`config.mk`:
```
export PLATFORM = asap7
export DESIGN_NAME = spi_sclk_engine_flat
export DESIGN_NICKNAME = d
export VERILOG_FILES = /design/src/rtl/spi_sclk_engine_if.sv /design/src/rtl/spi_sclk_engine.sv /design/src/flat_wrapper.sv
export SDC_FILE = /design/constraint.sdc
export NUM_CORES = 1
export LEC_CHECK = 0
export ABC_AREA = 1
export BUFFER_PORTS_ARGS = -buffer_cell BUFx4_ASAP7_75t_R
export CAP_MARGIN = 20
export CORE_UTILIZATION = 40
export CORNER = BC
export CTS_CLUSTER_SIZE = 25
export DETAILED_ROUTE_END_ITERATION = 12
export PLACE_DENSITY = 0.65
export SYNTH_ARGS = -nofsm -noshare
export SYNTH_HDL_FRONTEND = slang
export SYNTH_SLANG_ARGS = --single-unit
export TNS_END_PERCENT = 1
```
`constraint.sdc`:
```
# times in ps, capacitances in fF
create_clock -name clk_i -period 230 [get_ports clk_i]
set_input_delay 46 -clock clk_i [delete_from_list [all_inputs] [get_ports clk_i]]
set_output_delay 46 -clock clk_i [all_outputs]
set_load 2 [all_outputs]
```
`src/rtl/spi_sclk_engine_if.sv`:
```
// Handshake/bus bundle between the SPI control block, the SCLK engine and the
// shift register. Signal names are written from the engine's point of view.
interface spi_sclk_engine_if #(
   parameter int DIV_WIDTH = 16,
   parameter int LEN_WIDTH = 6,
   parameter int DLY_WIDTH = 4
);
   logic                 start_i;
   logic                 abort_i;
   logic                 cpol_i;
   logic                 cpha_i;
   logic [DIV_WIDTH-1:0] clk_div_i;
   logic [LEN_WIDTH-1:0] len_i;
   logic [DLY_WIDTH-1:0] setup_dly_i;
   logic [DLY_WIDTH-1:0] hold_dly_i;
   logic                 sclk_o;
   logic                 cs_o;
   logic                 busy_o;
   logic                 sample_o;
   logic                 shift_o;
   logic                 last_o;
   logic [LEN_WIDTH-1:0] bit_idx_o;
   logic                 done_o;

   // Control side: issues requests, observes the engine.
   modport master (
      output start_i, abort_i, cpol_i, cpha_i, clk_div_i, len_i, setup_dly_i, hold_dly_i,
      input  sclk_o, cs_o, busy_o, sample_o, shift_o, last_o, bit_idx_o, done_o
   );

   // Engine side.
   modport slave (
      input  start_i, abort_i, cpol_i, cpha_i, clk_div_i, len_i, setup_dly_i, hold_dly_i,
      output sclk_o, cs_o, busy_o, sample_o, shift_o, last_o, bit_idx_o, done_o
   );
endinterface

```
`src/rtl/spi_sclk_engine.sv`:
```
// SPI SCLK/CS engine: generates SCLK for all four CPOL/CPHA modes, frames CS
// with programmable setup/hold delays and issues sample/shift strobes that
// line up with the visible SCLK edges. Every output is a flop.
module spi_sclk_engine #(
   parameter int DIV_WIDTH = 16,
   parameter int LEN_WIDTH = 6,
   parameter int DLY_WIDTH = 4
) (
   input logic                clk_i,
   input logic                rst_i,
   spi_sclk_engine_if.slave   bus
);

   typedef enum logic [2:0] {
      S_IDLE  = 3'd0,
      S_SETUP = 3'd1,
      S_RUN   = 3'd2,
      S_HOLD  = 3'd3,
      S_DONE  = 3'd4
   } state_e;

   state_e               state_q, state_d;

   // Frame configuration captured at start so the host may change inputs.
   logic                 cpol_q, cpol_d;
   logic                 cpha_q, cpha_d;
   logic [DIV_WIDTH-1:0] div_q, div_d;
   logic [LEN_WIDTH-1:0] len_q, len_d;
   logic [DLY_WIDTH-1:0] hold_q, hold_d;

   // Sequencing counters.
   logic [DIV_WIDTH-1:0] cnt_q, cnt_d;     // half-period down counter
   logic [DLY_WIDTH-1:0] dly_q, dly_d;     // remaining setup/hold half-periods
   logic [LEN_WIDTH-1:0] bit_q, bit_d;     // bit currently on the wire
   logic                 phase_q, phase_d; // 0: next edge leading, 1: trailing
   logic                 fin_q, fin_d;     // final edge has been issued

   // Registered outputs.
   logic                 sclk_q, sclk_d;
   logic                 cs_q, cs_d;
   logic                 busy_q, busy_d;
   logic                 sample_q, sample_d;
   logic                 shift_q, shift_d;
   logic                 last_q, last_d;
   logic [LEN_WIDTH-1:0] bit_idx_q, bit_idx_d;
   logic                 done_q, done_d;

   logic tick;
   logic abort_act;
   logic run_edge;

   assign tick      = (cnt_q == '0);
   assign abort_act = bus.abort_i && (state_q != S_IDLE);
   // An SCLK edge is launched on a RUN tick, unless the frame is finishing
   // or being abandoned (abort wins over a coincident tick).
   assign run_edge  = (state_q == S_RUN) && !fin_q && tick && !abort_act;

   // State and sequencing registers.
   always_ff @(posedge clk_i) begin
      if (rst_i) begin
         state_q <= S_IDLE;
         cpol_q  <= 1'b0;
         cpha_q  <= 1'b0;
         div_q   <= '0;
         len_q   <= '0;
         hold_q  <= '0;
         cnt_q   <= '0;
         dly_q   <= '0;
         bit_q   <= '0;
         phase_q <= 1'b0;
         fin_q   <= 1'b0;
      end else begin
         state_q <= state_d;
         cpol_q  <= cpol_d;
         cpha_q  <= cpha_d;
         div_q   <= div_d;
         len_q   <= len_d;
         hold_q  <= hold_d;
         cnt_q   <= cnt_d;
         dly_q   <= dly_d;
         bit_q   <= bit_d;
         phase_q <= phase_d;
         fin_q   <= fin_d;
      end
   end

   // Next-state and counter sequencing.
   always_comb begin
      state_d = state_q;
      cpol_d  = cpol_q;
      cpha_d  = cpha_q;
      div_d   = div_q;
      len_d   = len_q;
      hold_d  = hold_q;
      cnt_d   = tick ? div_q : cnt_q - DIV_WIDTH'(1);
      dly_d   = dly_q;
      bit_d   = bit_q;
      phase_d = phase_q;
      fin_d   = fin_q;

      case (state_q)
         S_IDLE: begin
            cnt_d   = cnt_q;
            bit_d   = '0;
            phase_d = 1'b0;
            fin_d   = 1'b0;
            if (bus.start_i) begin
               cpol_d  = bus.cpol_i;
               cpha_d  = bus.cpha_i;
               div_d   = bus.clk_div_i;
               len_d   = bus.len_i;
               hold_d  = bus.hold_dly_i;
               cnt_d   = bus.clk_div_i;
               dly_d   = bus.setup_dly_i;
               state_d = (bus.setup_dly_i != '0) ? S_SETUP : S_RUN;
            end
         end
         S_SETUP: begin
            // Counter reloads on the expiring tick, which also serves as the
            // load on entry to RUN.
            if (tick) begin
               if (dly_q == DLY_WIDTH'(1)) state_d = S_RUN;
               else                        dly_d   = dly_q - DLY_WIDTH'(1);
            end
         end
         S_RUN: begin
            if (fin_q) begin
               // One settling cycle after the last edge, then hold or finish.
               fin_d   = 1'b0;
               cnt_d   = div_q;
               dly_d   = hold_q;
               state_d = (hold_q != '0) ? S_HOLD : S_DONE;
            end else if (tick) begin
               phase_d = ~phase_q;
               if (phase_q) begin
                  if (bit_q == len_q) fin_d = 1'b1;
                  else                bit_d = bit_q + LEN_WIDTH'(1);
               end
            end
         end
         S_HOLD: begin
            if (tick) begin
               if (dly_q == DLY_WIDTH'(1)) state_d = S_DONE;
               else                        dly_d   = dly_q - DLY_WIDTH'(1);
            end
         end
         S_DONE: begin
            state_d = S_IDLE;
         end
         default: begin
            state_d = S_IDLE;
         end
      endcase

      if (abort_act) begin
         state_d = S_IDLE;
         fin_d   = 1'b0;
         bit_d   = '0;
         phase_d = 1'b0;
      end
   end

   // Output next-values, derived from the current state and the next state.
   always_comb begin
      sclk_d   = sclk_q;
      sample_d = 1'b0;
      shift_d  = 1'b0;
      last_d   = 1'b0;
      done_d   = (state_d == S_DONE);
      cs_d     = (state_d == S_SETUP) || (state_d == S_RUN) || (state_d == S_HOLD);
      busy_d   = cs_d;

      case (state_q)
         S_IDLE: sclk_d = bus.cpol_i;
         S_RUN: begin
            if (run_edge) begin
               sclk_d = ~sclk_q;
               if (!phase_q) begin
                  sample_d = !cpha_q;
                  shift_d  = cpha_q;
               end else begin
                  sample_d = cpha_q;
                  // No shift after the final bit in mode CPHA=0.
                  shift_d  = !cpha_q && (bit_q != len_q);
               end
               last_d = sample_d && (bit_q == len_q);
            end
         end
         default: sclk_d = cpol_q;
      endcase

      if (abort_act) begin
         sclk_d   = cpol_q;
         sample_d = 1'b0;
         shift_d  = 1'b0;
         last_d   = 1'b0;
      end

      // Bit index advances the cycle after each sample, except the last one.
      if (state_d == S_IDLE)        bit_idx_d = '0;
      else if (sample_q && !last_q) bit_idx_d = bit_idx_q + LEN_WIDTH'(1);
      else                          bit_idx_d = bit_idx_q;
   end

   // Output registers.
   always_ff @(posedge clk_i) begin
      if (rst_i) begin
         sclk_q    <= 1'b0;
         cs_q      <= 1'b0;
         busy_q    <= 1'b0;
         sample_q  <= 1'b0;
         shift_q   <= 1'b0;
         last_q    <= 1'b0;
         bit_idx_q <= '0;
         done_q    <= 1'b0;
      end else begin
         sclk_q    <= sclk_d;
         cs_q      <= cs_d;
         busy_q    <= busy_d;
         sample_q  <= sample_d;
         shift_q   <= shift_d;
         last_q    <= last_d;
         bit_idx_q <= bit_idx_d;
         done_q    <= done_d;
      end
   end

   assign bus.sclk_o    = sclk_q;
   assign bus.cs_o      = cs_q;
   assign bus.busy_o    = busy_q;
   assign bus.sample_o  = sample_q;
   assign bus.shift_o   = shift_q;
   assign bus.last_o    = last_q;
   assign bus.bit_idx_o = bit_idx_q;
   assign bus.done_o    = done_q;

endmodule

```
`src/flat_wrapper.sv`:
```
// flat-port wrapper written by rule: the top's interface ports become plain ports
module spi_sclk_engine_flat 
#(
   parameter int DIV_WIDTH = 16,
   parameter int LEN_WIDTH = 6,
   parameter int DLY_WIDTH = 4
)
  (clk_i, rst_i, bus_start_i, bus_abort_i, bus_cpol_i, bus_cpha_i, bus_clk_div_i, bus_len_i, bus_setup_dly_i, bus_hold_dly_i, bus_sclk_o, bus_cs_o, bus_busy_o, bus_sample_o, bus_shift_o, bus_last_o, bus_bit_idx_o, bus_done_o);
  spi_sclk_engine_if #(.DIV_WIDTH(DIV_WIDTH), .LEN_WIDTH(LEN_WIDTH), .DLY_WIDTH(DLY_WIDTH)) bus_i ();
  input logic clk_i;
  input logic rst_i;
  input wire logic [$bits(bus_i.start_i)-1:0] bus_start_i;
  input wire logic [$bits(bus_i.abort_i)-1:0] bus_abort_i;
  input wire logic [$bits(bus_i.cpol_i)-1:0] bus_cpol_i;
  input wire logic [$bits(bus_i.cpha_i)-1:0] bus_cpha_i;
  input wire logic [$bits(bus_i.clk_div_i)-1:0] bus_clk_div_i;
  input wire logic [$bits(bus_i.len_i)-1:0] bus_len_i;
  input wire logic [$bits(bus_i.setup_dly_i)-1:0] bus_setup_dly_i;
  input wire logic [$bits(bus_i.hold_dly_i)-1:0] bus_hold_dly_i;
  output wire logic [$bits(bus_i.sclk_o)-1:0] bus_sclk_o;
  output wire logic [$bits(bus_i.cs_o)-1:0] bus_cs_o;
  output wire logic [$bits(bus_i.busy_o)-1:0] bus_busy_o;
  output wire logic [$bits(bus_i.sample_o)-1:0] bus_sample_o;
  output wire logic [$bits(bus_i.shift_o)-1:0] bus_shift_o;
  output wire logic [$bits(bus_i.last_o)-1:0] bus_last_o;
  output wire logic [$bits(bus_i.bit_idx_o)-1:0] bus_bit_idx_o;
  output wire logic [$bits(bus_i.done_o)-1:0] bus_done_o;
  assign bus_i.start_i = bus_start_i;
  assign bus_i.abort_i = bus_abort_i;
  assign bus_i.cpol_i = bus_cpol_i;
  assign bus_i.cpha_i = bus_cpha_i;
  assign bus_i.clk_div_i = bus_clk_div_i;
  assign bus_i.len_i = bus_len_i;
  assign bus_i.setup_dly_i = bus_setup_dly_i;
  assign bus_i.hold_dly_i = bus_hold_dly_i;
  assign bus_sclk_o = bus_i.sclk_o;
  assign bus_cs_o = bus_i.cs_o;
  assign bus_busy_o = bus_i.busy_o;
  assign bus_sample_o = bus_i.sample_o;
  assign bus_shift_o = bus_i.shift_o;
  assign bus_last_o = bus_i.last_o;
  assign bus_bit_idx_o = bus_i.bit_idx_o;
  assign bus_done_o = bus_i.done_o;
  spi_sclk_engine #(.DIV_WIDTH(DIV_WIDTH), .LEN_WIDTH(LEN_WIDTH), .DLY_WIDTH(DLY_WIDTH)) u_core (.clk_i(clk_i), .rst_i(rst_i), .bus(bus_i));
endmodule
```
==> flow_summary.ini, run 1 <==
[cts]
clock_latency_ps = 47
ctsRootBufferMaster = BUFx4
h-tree-depth = 3
cts_sinks = 70
cts_buffer_depth = 2
cts_inserted_buffers = 9
hold_buffers = 0
cts_tree = built
cts.clk_slew.worst_paths_ps = 17

[sta]
setup_tns_ps = 0
maxSlewViolCount = 0
hold_slack_ps = 17.6
slew_headroom_pct = 73.1
period_share_pct = 94.7
clock_skew_ps = 2.89
fmax_ghz = 4.59
finalSetupViolCount = 0
fin_ws_ps = 12.2
rsz0062_at_grt = no
finalHoldViolations = 0
fin_crit_ps = 218
tightest_slew_ps = 85.9

[floorplan]
die_y_um = 14.3
rows = 45
initial_core_util_pct = 40.6
die_x_um = 14.3
core-area_um2 = 148
die-area_um2 = 203
top_level_ports = 49

[setup_path]
cp-start-kind = register
worstPathRequired_ps = 276
worst-path-max-fanout = 10
critical_path_class = reg2reg
worst_setup_path_end_kind = register
arrival_ps = 264

[finish]
nets = 574
layout_commonest_cell = DFFHQNx1
most-common-layout-cells = DFFHQNx1 (70), INVx1 (60), BUFx4 (57)
diodes = 0
drive_above_1_share_pct = 38.4
stdcell_area_um2 = 69.6
fillers = 785
area_growth_pct = 15.8

[power]
leakage_nw = 42.9
pwr_density_cell_mw_per_mm2 = 17600
p_total_mw = 1.22
max-vdd-ir-drop_v = 0.00372

[route]
via_per_inst = 6.57
dr.pass1.iters = 4
wirelength_mm = 1.12
antenna_left = 0
avgRoutedWirePerCell_um = 1.77
vias = 4146
route.detailed.drc = 0
drtIter0Drc = 82

[global_route]
grt_pass1_wl_mm = 1.86
grt_max_degree = 39
track_usage_pct = 6.99
grt_overflow = 0
grt_pass1_vias = 4096

[placement]
dpl.hpwl_um = 829
place_ws_ps = -4.06
place_congestion = 0.547
numPortBuffers = 48
dpl-instance-area_um2 = 67.8

[synth]
synth_warnings = 1
synth.area.top_cells = DFFHQNx1 (34%), AOI21x1 (8.7%), OA21x2 (8.1%), AO21x1 (6.1%), NAND2x1 (6.0%)
netlist_area_um2 = 60.2
synthCells = 477
synth.net_count = 513
synth.avg_cell_area_um2 = 0.126
netlist.area_leader.share_pct = 33.9
ys_seq_area_share_pct = 33.9
ys_seq_elements = 70
synth_cell_type_count = 32
synth_area_leader_cell = DFFHQNx1

[outcome]
status = finished, final reports clean

[hold_path]
hp-class = in2reg

[run]
cap_violations = 0
## power by group
| group | switching, mW | internal, mW |
|---|---|---|
| Clock | 0.162 | 0.159 |
| Combinational | 0.185 | 0.181 |
| Sequential | 0.0286 | 0.509 |
## Yosys cell counts, drive strengths merged
cell    instances
AOI221          6
NAND2          46
AO21           42
OA211          12
OR2             4
NOR3            2
AND2           20
BUF            22
AND3           13
XNOR2          11
DFFHQN         70
AO221           5
OA21           48
AO22            2
INV            65
OAI21          10
OR4             1
NOR2           26
OR3             2
XOR2           13
AOI22           1
AND4            1
AOI21          45
NAND3          10
## metrics by stage
stage	cells	util [%]
2_1_floorplan	477	-
3_5_place_dp	615	45.7
5_1_grt	631	47.0
4_1_cts	629	46.8
3_3_place_gp	615	45.7
6_report	631	47.0
## kinds of logic (layout without fill, tap and decap cells)
group,count (synthesis),count (layout),synth area share [%]
flip-flops,70,70,33.9
buffers and inverters,87,151,7.95
AO/OA/AOI/OAI,171,171,31.2
XOR/XNOR,24,24,6.40
AND/OR/NAND/NOR,125,125,20.6
## worst max-delay path, stage by stage (launching register included)
cell and delay, ps:
DFFHQNx1 49, NAND2x2 25, NOR2x1 25, NAND2x1 23, INVx2 17, AO21x2 35
AO21x1 22, OA21x2 17
## area by class of cell
type	instances	area (µm²)	share of cell area, %
clock buffer	14	1.57	2.26
inverter	65	2.93	4.21
multi-input combinational	320	35.0	50.2
sequential	70	20.4	29.3
tap	90	2.62	3.77
timing repair buffer	72	7.12	10.2
## sequential cells by signal, summed over array words and instances (netlist names), 2 cells and up
| signal | count |
|---|---|
| u_core.cnt_q | 16 |
| u_core.hold_q | 4 |
| u_core.dly_q | 4 |
| u_core.bit_q | 6 |
| u_core.bus.bit_idx_o | 6 |
| u_core.div_q | 16 |
| u_core.state_q | 2 |
| u_core.len_q | 6 |
## routing by layer
metal	wire length (µm)	GRT usage, %
M7	0	0
M6	0	0
M5	36	2.89
M4	68	2.01
M3	528	13.1
M2	482	16.2
## final timing paths
check | startpoint | endpoint | slack [ps] | cells past startpoint
worst max-delay path | u_core.bus.done_o | u_core.cnt_q[0] | 12 | 7
worst min-delay path | bus_cpol_i | u_core.cpol_q | 18 | 3
worst max register to register | u_core.bus.done_o | u_core.cnt_q[0] | 12 | 7
worst min register to register | u_core.div_q[7] | u_core.cnt_q[7] | 46 | 3
## what timing repair did
item / CTS / global route
setup endpoints to repair: 4 / 5
pin swaps: 0 / 0
resized for setup: 1 / 0
setup buffers: 0 / 2
(Power assumes the default switching activity.)
==> run 2, diff against run 1 <==
Settings changed: CORE_ASPECT_RATIO from default to 1.2, CTS_CLUSTER_SIZE 25 to default.
==> run 2 against run 1 <==
  * Clock skew is 0.22 ps lower
  * Count of clock-buffer cells in the layout grew 2
  * Sequential cell count unchanged
  * Combinational power down 2%
  * Largest cell class unchanged
  * Largest power group unchanged
  * Highest routed layer unchanged
==> flow_summary.ini, run 2 (same netlist as run 1, synthesis figures left out) <==
[outcome]
status = finished, final reports clean

[power]
p_switching_mw = 0.372
pwr-share-seq_pct = 44.8
p_total_mw = 1.21
leakage_nw = 42.5
power.share.clock_pct = 25.3
intPower_mw = 0.833
pwr_density_cell_mw_per_mm2 = 17300
swShare_pct = 30.9
max-vdd-ir-drop_v = 0.00682
pwr-share-comb_pct = 29.9

[setup_path]
worst-path-max-fanout = 10
cp_common_cell = AO21x1
critPathTopFamily = simple AND/OR/NAND/NOR gates
critical_path_class = reg2reg
crit_chain = NAND2x2 -> NOR2x1 -> NAND2x1 -> INVx2 -> AO21x1 -> BUFx3 -> AO21x1 -> OA21x2
path_buf_inv = 2
arrival_ps = 262
worst_setup_path_end_kind = register
cpPeakStageDelay_ps = 50
crit_slowest_cell = DFFHQNx1
cp-start-kind = register
worstPathRequired_ps = 274

[route]
wirelength_mm = 1.16
dr.pass1.iters = 3
route.detailed.drc = 0
drtIter0Drc = 56
vias = 4149
avgRoutedWirePerCell_um = 1.82
antenna_left = 0
via_per_inst = 6.50

[cts]
clock_latency_ps = 47
cts_buffer_depth = 2
cts_inserted_buffers = 9
cts_sinks = 70
h-tree-depth = 3
cts.clk_slew.worst_paths_ps = 17
ctsRootBufferMaster = BUFx4
postCtsSetupBuffers = 0
cts_resized = 0
cts_tree = built
hold_buffers = 0

[placement]
place_inst = 622
dpl.hpwl_um = 870
dpl-instance-area_um2 = 68.0
place_congestion = 0.528
place_ws_ps = 10.3
numPortBuffers = 48

[sta]
fin_crit_ps = 218
fmax_ghz = 4.59
hold_slack_ps = 17.7
clock_skew_ps = 2.68
setup_tns_ps = 0
slew_headroom_pct = 72.7
period_share_pct = 94.8
finalHoldViolations = 0
fin_ws_ps = 12.0
finalSetupViolCount = 0
rsz0062_at_grt = no
tightest_slew_ps = 87.4
maxSlewViolCount = 0

[floorplan]
rows = 49
die-area_um2 = 204
core-area_um2 = 147
die_y_um = 15.4
initial_core_util_pct = 40.9
top_level_ports = 49
die_x_um = 13.2

[finish]
diodes = 0
stdcell_count = 638
nets = 571
drive_above_1_share_pct = 38.1
layout_commonest_cell = DFFHQNx1
most-common-layout-cells = DFFHQNx1 (70), INVx1 (60), BUFx4 (57)
final_core_util_pct = 47.3
reg_top3 = u_core.cnt_q: 16 flops, u_core.div_q: 16 flops
stdcell_area_um2 = 69.6
area_growth_pct = 15.7

[run]
cap_violations = 0

[hold_path]
hp-class = in2reg

[global_route]
grt_pass1_vias = 4029
grt_max_degree = 39
grt_overflow = 0
track_usage_pct = 7.30
grt_pass1_wl_mm = 1.92
run 2: power by group through the flow:
| stage | clock network [mW] | registers [mW] | logic (mW) |
|---|---|---|---|
| after global placement | 0 | 0.555 | 0.358 |
| final | 0.305 | 0.540 | 0.360 |
| after floorplan | 0 | 0.554 | 0.300 |
| after detailed placement | 0 | 0.555 | 0.361 |
| after global routing | 0.324 | 0.542 | 0.377 |
| after CTS | 0.311 | 0.540 | 0.362 |
run 2: worst register-to-register path, stage by stage (launching register included):
cell and delay, ps:
DFFHQNx1 50, NAND2x2 26, NOR2x1 28, NAND2x1 24, INVx2 10, AO21x1 17
BUFx3 21, AO21x1 23, OA21x2 17
run 2: area by class of cell:
class / count / area (µm²)
timing repair buffer: 69 / 6.85
tap: 98 / 2.86
fill: 784 / 77.6
multi-input combinational: 320 / 35.0
inverter: 65 / 2.93
sequential: 70 / 20.4
clock buffer: 16 / 1.56
run 2: metal layers:
metal  track usage (%)  wire length (µm)  share of wire (%)
M7                   0                 0                  0
M4                1.87                71                6.1
M6                   0                 0                  0
M5                3.04                46                4.0
M2                15.1               435                 37
M3                15.4               611                 52
run 2: worst paths after layout:
kind | end | cells past startpoint | startpoint | slack (ps)
min reg2reg | u_core.cnt_q[2] | 3 | u_core.div_q[2] | 46
max | u_core.cnt_q[4] | 8 | u_core.bus.done_o | 12
min | u_core.cpol_q | 3 | bus_cpol_i | 18
max reg2reg | u_core.cnt_q[4] | 8 | u_core.bus.done_o | 12
==> run 3, diff against run 2 <==
Settings changed: ABC_AREA 1 to default.
==> run 3 against run 2 <==
  * Power rose by 5.8%
  * Die area increased by 0.49%
  * Sequential cell count stayed put
  * Design area grew 0.73%
  * Global-route usage increased by 0.63 points
  * Largest cell class unchanged
==> flow_summary.ini, run 3 <==
[synth]
ys_seq_area_share_pct = 33.7
synth_area_leader_cell = DFFHQNx1
synthTopCellsByCount = DFFHQNx1 (70), INVx1 (44), NAND2x1 (43), OA211x2 (40), AO21x1 (36)
ys_seq_elements = 70
netlist_area_um2 = 60.5
yosysMostFrequentCell = DFFHQNx1
synthArstFlopShare_pct = 0
synth_warnings = 1
synth_cell_type_count = 35
synthCells = 474
synth.avg_cell_area_um2 = 0.128
synth.area.top_cells = DFFHQNx1 (34%), OA211x2 (7.7%), NAND2x1 (6.2%), AO21x1 (5.2%), AOI21x1 (3.7%)
netlist.area_leader.share_pct = 33.7
synth_ff_type = DFFHQNx1
synth.net_count = 510

[cts]
clock_latency_ps = 47
cts_resized = 0
postCtsSetupBuffers = 0
hold_buffers = 0
cts.clk_slew.worst_paths_ps = 17
cts_buffer_depth = 2
cts_inserted_buffers = 9
cts_sinks = 70
ctsRootBufferMaster = BUFx4
h-tree-depth = 3
cts_tree = built

[power]
max-vdd-ir-drop_v = 0.00618
p_switching_mw = 0.381
pwr-share-comb_pct = 30.8
pwr-share-seq_pct = 43.1
swShare_pct = 29.8
pwr_density_cell_mw_per_mm2 = 18200
intPower_mw = 0.895
power.share.clock_pct = 26.1
leakage_nw = 43.9

[floorplan]
core-area_um2 = 148
die_x_um = 13.2
top_level_ports = 49
initial_core_util_pct = 40.9
die_y_um = 15.5
rows = 49
die-area_um2 = 205

[sta]
finalSetupViolCount = 0
rsz0062_at_grt = no
finalHoldViolations = 0
hold_slack_ps = 22.9
fmax_ghz = 4.69
tightest_slew_ps = 83.8
maxSlewViolCount = 0
setup_tns_ps = 0
slew_headroom_pct = 73.8
period_share_pct = 92.7
fin_crit_ps = 213
clock_skew_ps = 3.36

[global_route]
grt_max_degree = 41
grt_overflow = 0
grt_pass1_vias = 4168
track_usage_pct = 7.94
grt_pass1_wl_mm = 2.08

[route]
via_per_inst = 7.34
vias = 4648
route.detailed.drc = 0
drtIter0Drc = 140
avgRoutedWirePerCell_um = 2.10
antenna_left = 0
dr.pass1.iters = 4
wirelength_mm = 1.33

[run]
cap_violations = 0

[finish]
area_growth_pct = 15.9
drive_above_1_share_pct = 37.6
reg_top3 = u_core.cnt_q: 16 flops, u_core.div_q: 16 flops
diodes = 0
final_core_util_pct = 47.4
most-common-layout-cells = DFFHQNx1 (70), BUFx4 (57), INVx1 (44)
layout_commonest_cell = DFFHQNx1
nets = 568

[placement]
dpl.hpwl_um = 989
numPortBuffers = 48
place_congestion = 0.581

[setup_path]
worst-path-max-fanout = 14
worst_setup_path_end_kind = register
critPathTopFamily = simple AND/OR/NAND/NOR gates
arrival_ps = 256
crit_chain = AND4x1 -> AND5x2 -> BUFx3 -> AO21x1 -> OA222x2 -> AOI211x1
cp-startpoint = u_core.cnt_q[10]
path_buf_inv = 1
crit_slowest_cell = AND5x2
critical_path_class = reg2reg
cp-start-kind = register
cpPeakStageDelay_ps = 50
worstPathRequired_ps = 273
r2r_start = u_core.cnt_q[10]

[hold_path]
hp-class = in2reg
hp-start = bus_len_i[0]

[outcome]
status = finished, final reports clean
run 3: through the flow:
stage | total power, mW | cell area [µm²] | worst slack (ps) | instances
final | 1.28 | 70.1 | 16.8 | 633
after global routing | 1.31 | 70.1 | 12.4 | 633
after CTS | 1.28 | 70.1 | 18.9 | 633
after detailed placement | 0.956 | 68.4 | 15.0 | 619
after global placement | 0.953 | 68.4 | 18.2 | 619
after floorplan | 0.886 | 60.5 | 17.1 | 474
run 3: power by group through the flow:
stage	Combinational [mW]	Sequential, mW	Clock, mW
floorplan	0.326	0.560	0
CTS	0.392	0.550	0.336
global placement	0.387	0.565	0
finish	0.393	0.550	0.333
detailed placement	0.391	0.565	0
global route	0.409	0.552	0.349
run 3: per-layer routing:
metal / track usage [%] / vias up / wire (µm)
M7: 0 / - / 0
M6: 0 / 0 / 0
M5: 1.95 / 0 / 28
M4: 2.49 / 31 / 104
M3: 15.7 / 276 / 659
M2: 18.5 / 2518 / 535
M1: - / 1823 / -
run 3: cells by family (layout without fill, tap and decap cells):
kind of cell	count (synthesis)	count (layout)	share of synthesized area [%]
simple gates	160	160	25.4
compound gates	150	150	28.5
buf+inv	76	137	7.54
flops	70	70	33.7
xor+xnor	18	18	4.77
run 3: final timing paths:
path	end	slack [ps]	cells after the start
max	u_core.cnt_q[9]	17	6
min	u_core.len_q[0]	23	2
max reg2reg	u_core.cnt_q[9]	17	6
min reg2reg	u_core.div_q[0]	38	1
run 3: layout make-up:
cell class / instances / area, µm²
Fill cell: 764 / 77.8
Clock buffer: 14 / 1.65
Multi-Input combinational cell: 328 / 35.5
Tap cell: 98 / 2.86
Inverter: 44 / 1.92
Sequential cell: 70 / 20.4
Timing Repair Buffer: 79 / 7.73
run 3: worst reg2reg max path, stage delays in order, from the launching register on:
cell      delay [ps]
DFFHQNx1          46
AND4x1            36
AND5x2            50
BUFx3             28
AO21x1            15
OA222x2           25
AOI211x1           8
